==> config.mk <==
export PLATFORM = asap7
export DESIGN_NAME = mux2to1v
export DESIGN_NICKNAME = d
export VERILOG_FILES = /design/src/rtl/mux2to1v.sv
export SDC_FILE = /design/constraint.sdc
export NUM_CORES = 1
export LEC_CHECK = 0
export ABC_AREA = 1
export BUFFER_PORTS_ARGS = -buffer_cell BUFx2_ASAP7_75t_R
export CELL_PAD_IN_SITES_DETAIL_PLACEMENT = 0
export CELL_PAD_IN_SITES_GLOBAL_PLACEMENT = 1
export CORE_ASPECT_RATIO = 0.6
export CORE_MARGIN = 3
export CORE_UTILIZATION = 25
export CORNER = TC
export CTS_CLUSTER_SIZE = 20
export DETAILED_ROUTE_END_ITERATION = 8
export GPL_TIMING_DRIVEN = 1
export HOLD_SLACK_MARGIN = 5.0
export PLACE_DENSITY = 0.65
export SYNTH_ARGS = -nofsm -noshare
export SYNTH_HDL_FRONTEND = slang
export SYNTH_SLANG_ARGS = --single-unit
==> constraint.sdc <==
# times in ps, capacitances in fF
create_clock -name clk -period 330 [get_ports clk]
set_input_delay 33 -clock clk [delete_from_list [all_inputs] [get_ports clk]]
set_output_delay 33 -clock clk [all_outputs]
set_load 2 [all_outputs]
==> src/rtl/mux2to1v.sv <==
`default_nettype none
// ============================================================================
// mux2to1v : WIDTH-bit 2:1 mux with combinational and registered outputs,
//            plus select-toggle strobe and saturating toggle counter.
// Rev 1.0
// ============================================================================
module mux2to1v #(
  parameter int WIDTH = 100,
  parameter int CNT_W = 16
) (
  input  logic             clk,
  input  logic             rst_n,
  input  logic [WIDTH-1:0] a,
  input  logic [WIDTH-1:0] b,
  input  logic             sel,
  output logic [WIDTH-1:0] out,
  output logic [WIDTH-1:0] out_q,
  output logic             sel_q,
  output logic             sel_toggle,
  output logic [CNT_W-1:0] toggle_cnt
);

  localparam logic [CNT_W-1:0] C_CNT_ONE = {{(CNT_W-1){1'b0}}, 1'b1};

  logic w_toggle;
  logic w_cnt_sat;

  // Ternary keeps X/Z on the unselected input from reaching the output.
  assign out       = sel ? b : a;
  assign w_toggle  = (sel != sel_q);
  assign w_cnt_sat = &toggle_cnt;

  always_ff @(posedge clk or negedge rst_n) begin
    if (!rst_n) begin
      out_q      <= '0;
      sel_q      <= 1'b0;
      sel_toggle <= 1'b0;
      toggle_cnt <= '0;
    end else begin
      out_q      <= out;
      sel_q      <= sel;
      sel_toggle <= w_toggle;
      if (w_toggle && !w_cnt_sat)
        toggle_cnt <= toggle_cnt + C_CNT_ONE;
    end
  end

endmodule
`default_nettype wire

==> impl_results.md, run 1 <==
* Outcome: finished clean
* Worst EP required at 387 ps
* XOR/XNOR Fraction of Synth Area at 2.43%
* Via density at 5.65
* Max-Slew Margin vs Limit at 51.2%
* Crit-path max FO at 6
* Final WL at 3.86 mm
* Count leader, synth: INVx1
* Largest net degree at the start of global routing at 65
* Ys async rst share at 100%
* Io pins at 421
* Simple-gate portion of the synthesized area at 19.6%
* Area Growth Syn to Fin at 84.5%
* Final min period at 280 ps
* Post-DP HPWL at 3.15 mm
* DRT Pass-1 Iters at 3
* Final ANT Viol Nets at 0
* Setup crit end kind: flip-flop
* Max_cap viols at 0
* Die Ht at 19.9 microns
* CTS Sinks at 118
* Core ar. at 311 sq um
* Drt wl/cell at 2.54 microns
* Setup CP Type: flip-flop to flip-flop
* VDD IR max at 3.96 mV
* Distinct cell type count after synthesis at 20
* Synth top area share at 56.0%
* Fmax at 3570 MHz
* Most instantiated cells after synthesis: INVx1, DFFASRHQNx1, AND2x2, AO21x1, NOR2x1
* Cell taking the most area after synthesis: DFFASRHQNx1
* Layout cell share with drive strength beyond 1 at 62.6%
* # diodes at 0
* Unrepaired setup endpoints after global routing: false
* Final Hold Violating Endpoints at 0
* Global-route wire length before repair at 5.26 mm
* Synth Instances at 559
* Main combinational cell family by area after synthesis: simple AND/OR/NAND/NOR gates
* Nets at 1,611
* CTS tree: built
* Overflow after GRT at 0
* Slew @ Worst Pin at 156 ps
* Static Leak at 111 nW
* Sequential share of the synthesized area at 56.0%
* Startpoint Class: flip-flop
* Clk buf depth at 2
* FP Rows at 50
* Top cells by area, synth: DFFASRHQNx1, AND2x2, AO21x1
* Drt drc at 0
* H-tree depth at 4
* Clock transition at path regs at 12 ps
* Clk Latency, worst-skew pair at 78 ps
* Via count at 8,589
* Hold Path Class: input pin to flip-flop
* Die ar. at 577 sq um
* Max-slew violations at 0
* PwrDens at 10,500 nW/um^2
* Final WS setup at 49.9 ps
* Flops & latches, synth at 118
* Arr. time, crit path at 337 ps
* Fin crit share at 84.9%
* GPL Wtd Cong at 0.558
* Final setup vio count at 0
* Synth warn at 1
* Vias in the first global route at 7,951
* Clk Tree Root Cell: BUFx8
* Compound-Gate Fraction of Synth Area at 12.9%
* Most used DFF post-synth: DFFASRHQNx1
* Post-Syn Area at 79.9 sq um
* Max Clock Skew at 6.29 ps
* Post-place setup slack at 53.9 ps
* Port bufs at 420
* Die Wd at 29.1 microns
* Synth Area per Inst at 0.143 sq um
* Initial DRC Count at 153
* Gr usage total at 7.80%
* Setup TNS at 0 ps
* Synthesized-area fraction occupied by adder cells at 0%
* Initial Utilization at 25.7%
* Number of buffers created by CTS at 17
-- sequential cells by signal (all words and copies together) (netlist names) --
signal and count:
out_q 100, toggle_cnt 16, sel_toggle 1, sel_q 1
-- cell type report --
type,instances,area [sq um]
Fill cell,1659,164
Timing Repair Buffer,735,54.1
Sequential cell,118,44.7
Multi-Input combinational cell,292,27.9
Clock buffer,22,6.27
Inverter,126,5.58
Tie cell,118,5.16
Tap cell,100,2.92
Clock inverter,9,0.787
-- routing by layer --
layer | vias up | global-route usage (%) | routed length [microns]
M1 | 3244 | - | -
M2 | 4358 | 12.8 | 1120
M3 | 697 | 13.4 | 1570
M4 | 290 | 6.76 | 652
M5 | 0 | 6.26 | 516
M6 | 0 | 0 | 0
M7 | - | 0 | 0
-- layout by cell type, fill, tap and decap left out, types with 11 or more instances in the layout --
cell type,count
INVx1,124
AO21x1,102
TIEHIx1,118
NAND2x1,19
XOR2x2,11
BUFx16f,16
BUFx2,725
AND2x2,104
DFFASRHQNx1,118
NOR2x1,24
-- cell families (layout without fill, tap and decap cells) --
family	count (synthesis)	after routing
xor gates and xnor gates	12	12
other	1	118
buffers and inverters	148	892
AOI/OAI and AO/OA	114	114
and+or+nand+nor	166	166
DFF	118	118
-- power breakdown --
| group | switching [mW] | internal, mW |
|---|---|---|
| logic | 0.245 | 0.237 |
| clock network | 0.216 | 0.412 |
| registers | 0.0449 | 0.401 |
| total | 0.505 | 1.05 |
-- stage by stage --
| stage | cells | hold slack (ps) | cell area [sq um] | utilization, % | power, mW |
|---|---|---|---|---|---|
| 3_3_place_gp | 1183 | 49.1 | 118 | 37.9 | 0.872 |
| 5_1_grt | 1520 | 5.55 | 147 | 47.4 | 1.61 |
| 2_1_floorplan | 676 | 11.8 | 85.1 | - | 0.689 |
| 4_1_cts | 1460 | -22.5 | 143 | 46.0 | 1.56 |
| 6_report | 1520 | 8.33 | 147 | 47.4 | 1.55 |
| 3_5_place_dp | 1183 | 48.9 | 118 | 37.9 | 0.870 |
-- critical path: stages (launching register included) --
cell and delay [ps]:
DFFASRHQNx1 78, NOR2x2 29, NAND2x2 30, NOR2x2 22
NAND2x1 45, NAND2x1 19, XOR2x2 35
-- worst paths after layout --
| check | from | to | slack, ps | depth (start not counted) |
|---|---|---|---|---|
| max | toggle_cnt[1] | toggle_cnt[8] | 50 | 6 |
| min | b[92] | out_q[92] | 8 | 4 |
| max reg2reg | toggle_cnt[1] | toggle_cnt[8] | 50 | 6 |
| min reg2reg | toggle_cnt[2] | toggle_cnt[2] | 73 | 1 |
| max in group asynchronous | rst_n | out_q[86] | 249 | 4 |
| min in group asynchronous | rst_n | out_q[75] | 9 | 4 |
-- what timing repair did --
action / CTS / global route
endpoints found under the setup margin: 0 / 0
resized for setup: 0 / 0
setup buffers: 0 / 0
hold buffers: 246 / 60
hold endpoints to repair: 133 / 22
Power figures use the tool's default switching activity.
==> run 2: changes to the inputs <==
clock period = 260 ps   (was 330 ps; I/O delays follow)
==> impl_results.md, run 2 (synthesis results as in run 1) <==
* Final min period at 256 ps (-24.4 ps)
* Power, Total at 2.04 mW (+31%)
* Sw Ratio at 32.0% (-0.52 points)
* Post-place setup slack at 5.90 ps (-48.0 ps)
* Unrepaired setup endpoints after global routing: true
* Max_cap viols at 0 (unchanged)
* Combinational cell fraction of total power at 33.7% (+2.7 points)
* Hold Path Class: input pin to flip-flop
* Port bufs at 420 (unchanged)
* Crit-path max FO at 6 (unchanged)
* Fmax at 3910 MHz (+9.5%)
* Nets at 1,709 (+6.1%)
* Number of buffers created by CTS at 17 (unchanged)
* FP Rows at 50 (unchanged)
* Final ANT Viol Nets at 0 (unchanged)
* Cell count after placement at 1,202 (+1.6%)
* Top reg by flops: out_q
* Cts repair resizes at 0 (unchanged)
* Max Clock Skew at 6.29 ps (-0.000820 ps)
* Clock transition at path regs at 12 ps (about the same)
* Clk buf depth at 2 (unchanged)
* Overflow after GRT at 0 (unchanged)
* Max FFs per register at 100 (unchanged)
* Pint at 1.39 mW (+32%)
* Post-DP HPWL at 3.19 mm (+1.0%)
* Final Cell Area at 155 sq um (+5.2%)
* Most common cell after layout, fill and taps aside: BUFx2
* Max-Slew Margin vs Limit at 62.6% (+11 points)
* # diodes at 0 (unchanged)
* Via count at 9,049 (+5.4%)
* Clk Tree Root Cell: BUFx8
* GPL Wtd Cong at 0.561 (+0.48%)
* PwrDens at 13,200 nW/um^2 (+25%)
* Gr usage total at 7.80% (about the same)
* Setup CP Type: flip-flop to flip-flop
* Worst EP required at 317 ps (-70 ps)
* Drt wl/cell at 2.45 microns (-3.5%)
* Final WS setup at 4.30 ps (-45.6 ps)
* Area Growth Syn to Fin at 94.0%
* CTS Sinks at 118 (unchanged)
* Startpoint Class: flip-flop
* Static Leak at 119 nW (+7.7%)
* Die Wd at 29.1 microns (unchanged)
* Post-DP Area at 120 sq um (+1.4%)
* Layout Cells excl Fill at 1,619 (+6.5%)
* Io pins at 421 (unchanged)
* Net Sw Power at 0.652 mW (+29%)
* Sequential Area at 44.7 sq um (unchanged)
* Initial Utilization at 25.7% (unchanged)
* Global-route wire length before repair at 5.29 mm (+0.55%)
* Final Hold Violating Endpoints at 0 (unchanged)
* Via density at 5.59 (-1.1%)
* Core ar. at 311 sq um (unchanged)
* H-tree depth at 4 (unchanged)
* Final WL at 3.96 mm (+2.8%)
* Worst path max stage delay at 76 ps (-3 ps)
* CP max stage cell: DFFASRHQNx1
* Fillers at 1,651 (-0.48%)
* Arr. time, crit path at 313 ps (-25 ps)
* Final setup vio count at 0 (unchanged)
* Drt drc at 0 (unchanged)
* Most frequent cells in the layout: BUFx2, INVx1, DFFASRHQNx1, TIEHIx1, AND2x2
* Seq pwr share at 27.0% (-1.6 points)
* Largest net degree at the start of global routing at 65 (unchanged)
* Outcome: finished clean
* VDD IR max at 6.07 mV (+53%)
* Slew @ Worst Pin at 120 ps (-36.6 ps)
* Vias in the first global route at 8,151 (+2.5%)
* Initial DRC Count at 161 (+5.2%)
* Layout cell share with drive strength beyond 1 at 65.0% (+2.4 points)
* Clk Latency, worst-skew pair at 78 ps (about the same)
* CTS tree: built
* Critical-path cell list: NOR2x1 > NAND2x2 > NOR2x2 > AOI21x1 > BUFx3 > XOR2x2
* Fin crit share at 98.3% (+13 points)
* Clock group share of total power at 39.3% (-1.0 points)
* Top flop regs: out_q (100), toggle_cnt (16)
* Multi-input gate area at 27.9 sq um (unchanged)
* Die ar. at 577 sq um (unchanged)
* Max-slew violations at 0 (unchanged)
* Die Ht at 19.9 microns (unchanged)
* DRT Pass-1 Iters at 4 (+1)
* Setup crit end kind: flip-flop
-- run 2: cell count changes in the layout (fill, tap and decap cells not counted), sizes merged --
| cell | change |
|---|---|
| BUF | +100 |
| INV | -1 |
-- run 2: repair_timing --
action / 4_1_cts / 5_1_grt
setup buffers: 0 / 4
endpoints found under the setup margin: 0 / 7
hold buffers: 249 / 132
hold endpoints to repair: 133 / 93
-- run 2: power by group through the flow --
stage / clock [mW] / combinational, mW / sequential (mW)
3_3_place_gp: 0 / 0.580 / 0.557
5_1_grt: 0.834 / 0.724 / 0.554
4_1_cts: 0.815 / 0.650 / 0.551
2_1_floorplan: 0 / 0.312 / 0.562
3_5_place_dp: 0 / 0.578 / 0.558
6_report: 0.803 / 0.688 / 0.550
-- run 2: metal layers --
layer,routed length (microns),up-vias,track usage [%]
M6,0,0,0
M7,0,-,0
M1,-,3441,-
M4,653,287,6.64
M5,475,0,5.71
M2,1170,4570,12.9
M3,1670,751,13.8
-- run 2: cell type report --
class / count / share of cell area [%]
flip-flops and latches: 118 / 28.8
clock inverters: 8 / 0.470
well taps: 100 / 1.88
clock buffers: 24 / 4.16
tie cells: 118 / 3.33
multi-input cells: 292 / 18.0
repair buffers: 833 / 39.7
inverters: 126 / 3.60
-- run 2: through the flow --
| stage | util, % | setup TNS (ps) | hold slack [ps] |
|---|---|---|---|
| final | 49.8 | 0 | 6.83 |
| after global routing | 49.8 | -5.26 | 4.68 |
| after CTS | 46.6 | 0 | -29.2 |
| after detailed placement | 38.5 | 0 | 36.7 |
| after global placement | 38.5 | 0 | 37.1 |
| after floorplan | - | 0 | 4.84 |
-- run 2: path summary, 6_finish.rpt --
path | startpoint | end | slack [ps] | depth (start not counted)
worst min register to register | toggle_cnt[15] | toggle_cnt[15] | 77 | 2
min in group asynchronous | rst_n | out_q[40] | 9 | 4
worst max register to register | toggle_cnt[5] | toggle_cnt[0] | 4 | 6
worst max-delay path | toggle_cnt[5] | toggle_cnt[0] | 4 | 6
max in group asynchronous | rst_n | sel_q | 210 | 4
worst min-delay path | b[8] | out_q[8] | 7 | 4
-- run 2: critical path: cells and delay by family (launching register included) --
family                 cells  cell delay, ps
flip-flops                 1              76
AO/OA/AOI/OAI              1              41
XOR/XNOR                   1              21
buffers and inverters      1              31
AND/OR/NAND/NOR            3              64
==> run 3: changes to the inputs <==
REMOVE_ABC_BUFFERS = 1   (was default)
==> impl_results.md, run 3 (synthesis results as in run 1) <==
* WHS at 5.08 ps (-1.75 ps)
* Max_cap viols at 0 (unchanged)
* Via density at 5.62 (+0.48%)
* Outcome: finished clean
* PwrDens at 13,000 nW/um^2 (-1.3%)
* Area Growth Syn to Fin at 96.0%
* Initial DRC Count at 183 (+14%)
* Layout cell share with drive strength beyond 1 at 65.6% (+0.52 points)
* Fmax at 4010 MHz (+2.6%)
* Die ar. at 577 sq um (unchanged)
* Final WL at 4.03 mm (+1.6%)
* Setup crit end kind: primary output
* Most frequent cells in the layout: BUFx2, INVx1, DFFASRHQNx1, TIEHIx1, AND2x2
* # diodes at 0 (unchanged)
* Final setup vio count at 0 (unchanged)
* CTS tree: built
* Clk Tree Root Cell: BUFx8
* Worst path max stage delay at 70 ps (-5 ps)
* Max Clock Skew at 13.9 ps (+7.62 ps)
* Drt drc at 0 (unchanged)
* Post-DP Area at 120 sq um (+0.22%)
* H-tree depth at 4 (unchanged)
* Final Hold Violating Endpoints at 0 (unchanged)
* FP Rows at 50 (unchanged)
* Die Ht at 19.9 microns (unchanged)
* DR WL M4 at 703 microns (+7.7%)
* M2 wire length at 1.18 mm (+1.4%)
* Flop-to-flop setup slack at 14 ps (+9 ps)
* Crit-path max FO at 4 (-2)
* GPL Wtd Cong at 0.564 (+0.57%)
* Nets at 1,729 (+1.2%)
* M3 WL at 1.58 mm (-5.2%)
* Critical-path cell list: BUFx3 > INVx1 > BUFx2
* Number of buffers created by CTS at 17 (unchanged)
* Fin crit share at 95.8% (-2.5 points)
* Largest net degree at the start of global routing at 46 (-29%)
* Max-Slew Margin vs Limit at 57.9% (-4.8 points)
* CP max stage cell: DFFASRHQNx1
* Fillers at 1,621 (-1.8%)
* Final Cell Area at 157 sq um (+1.1%)
* Global-route wire length before repair at 5.28 mm (-0.13%)
* Io pins at 421 (unchanged)
* Multi-input gate area at 28.0 sq um (+0.21%)
* Port bufs at 420 (unchanged)
* Slew @ Worst Pin at 135 ps (+15.2 ps)
* Most common cell after layout, fill and taps aside: BUFx2
* Top flop regs: out_q (100), toggle_cnt (16)
* Via count at 9,205 (+1.7%)
* Hold Path Class: input pin to flip-flop
* Final min period at 249 ps (-6.57 ps)
* CTS Sinks at 118 (unchanged)
* Static Leak at 121 nW (+1.2%)
* Sequential Area at 44.7 sq um (unchanged)
* VDD IR max at 6.43 mV (+6.0%)
* Max FFs per register at 100 (unchanged)
* Final ANT Viol Nets at 0 (unchanged)
* Arr. time, crit path at 223 ps (-89 ps)
* Top reg by flops: out_q
* Unrepaired setup endpoints after global routing: false
* Drt wl/cell at 2.46 microns (+0.37%)
* Setup CP Type: flip-flop to primary output
* Clk buf depth at 2 (unchanged)
* Max-slew violations at 0 (unchanged)
* Startpoint Class: flip-flop
* Overflow after GRT at 0 (unchanged)
* Clk Latency, worst-skew pair at 85 ps (+7 ps)
* Gr usage total at 7.86% (+0.065 points)
* Post-DP HPWL at 3.19 mm (+0.25%)
* Clock transition at path regs at 13 ps (about the same)
* Die Wd at 29.1 microns (unchanged)
* Worst EP required at 234 ps (-83 ps)
* DRT Pass-1 Iters at 4 (unchanged)
* Initial Utilization at 25.7% (unchanged)
* Vias in the first global route at 8,180 (+0.36%)
* Core ar. at 311 sq um (unchanged)
==> run 3: worst paths after layout <==
| check | startpoint | end | cells past startpoint |
|---|---|---|---|
| max | toggle_cnt[9] | toggle_cnt[9] | 3 |
| min reg2reg | toggle_cnt[15] | toggle_cnt[15] | 2 |
| min | b[18] | out_q[18] | 4 |
| max in group asynchronous | rst_n | toggle_cnt[4] | 5 |
| max reg2reg | toggle_cnt[6] | toggle_cnt[5] | 7 |
| min in group asynchronous | rst_n | out_q[96] | 5 |
==> run 3: report_power, final <==
part | leakage (nW) | internal [mW] | switching (mW)
combinational | 89.4 | 0.349 | 0.342
sequential | 20.7 | 0.508 | 0.0404
clock | 10.7 | 0.506 | 0.290
==> run 3: per-stage QoR <==
step / power, mW / setup slack [ps] / util, % / TNS (ps) / instances
final: 2.04 / 10.9 / 50.3 / 0 / 1639
after global routing: 2.11 / 1.13 / 50.3 / 0 / 1639
after CTS: 2.01 / 5.00 / 46.7 / 0 / 1486
after detailed placement: 1.14 / 12.5 / 38.6 / 0 / 1205
after global placement: 1.14 / 15.9 / 38.6 / 0 / 1205
after floorplan: 0.862 / -80.2 / - / -14312 / 654
==> run 3: cell type report <==
class,instances,area share [%]
flip-flops and latches,118,28.5
inverters,126,3.58
clock buffers,20,3.78
repair buffers,853,40.2
well taps,100,1.86
clock inverters,12,0.837
multi-input cells,292,17.9
tie cells,118,3.29
==> run 3: per-layer routing <==
layer,vias to the layer above,GRT usage (%),share of wire (%)
M1,3480,-,-
M2,4687,13.0,29
M3,770,12.6,39
M4,266,7.35,17
M5,2,6.76,14
M6,0,0,0
M7,-,0,0
==> run 3: repair_timing <==
| item | in CTS | in global routing |
|---|---|---|
| resized for setup | 0 | 3 |
| hold endpoints to repair | 127 | 107 |
| endpoints found under the setup margin | 0 | 7 |
| hold buffers | 249 | 152 |
| setup buffers | 0 | 1 |
==> run 3: critical path, delay by kind of cell, from the launching register on <==
family | cells | cell delay, ps
buf+inv | 3 | 75
flops | 1 | 70
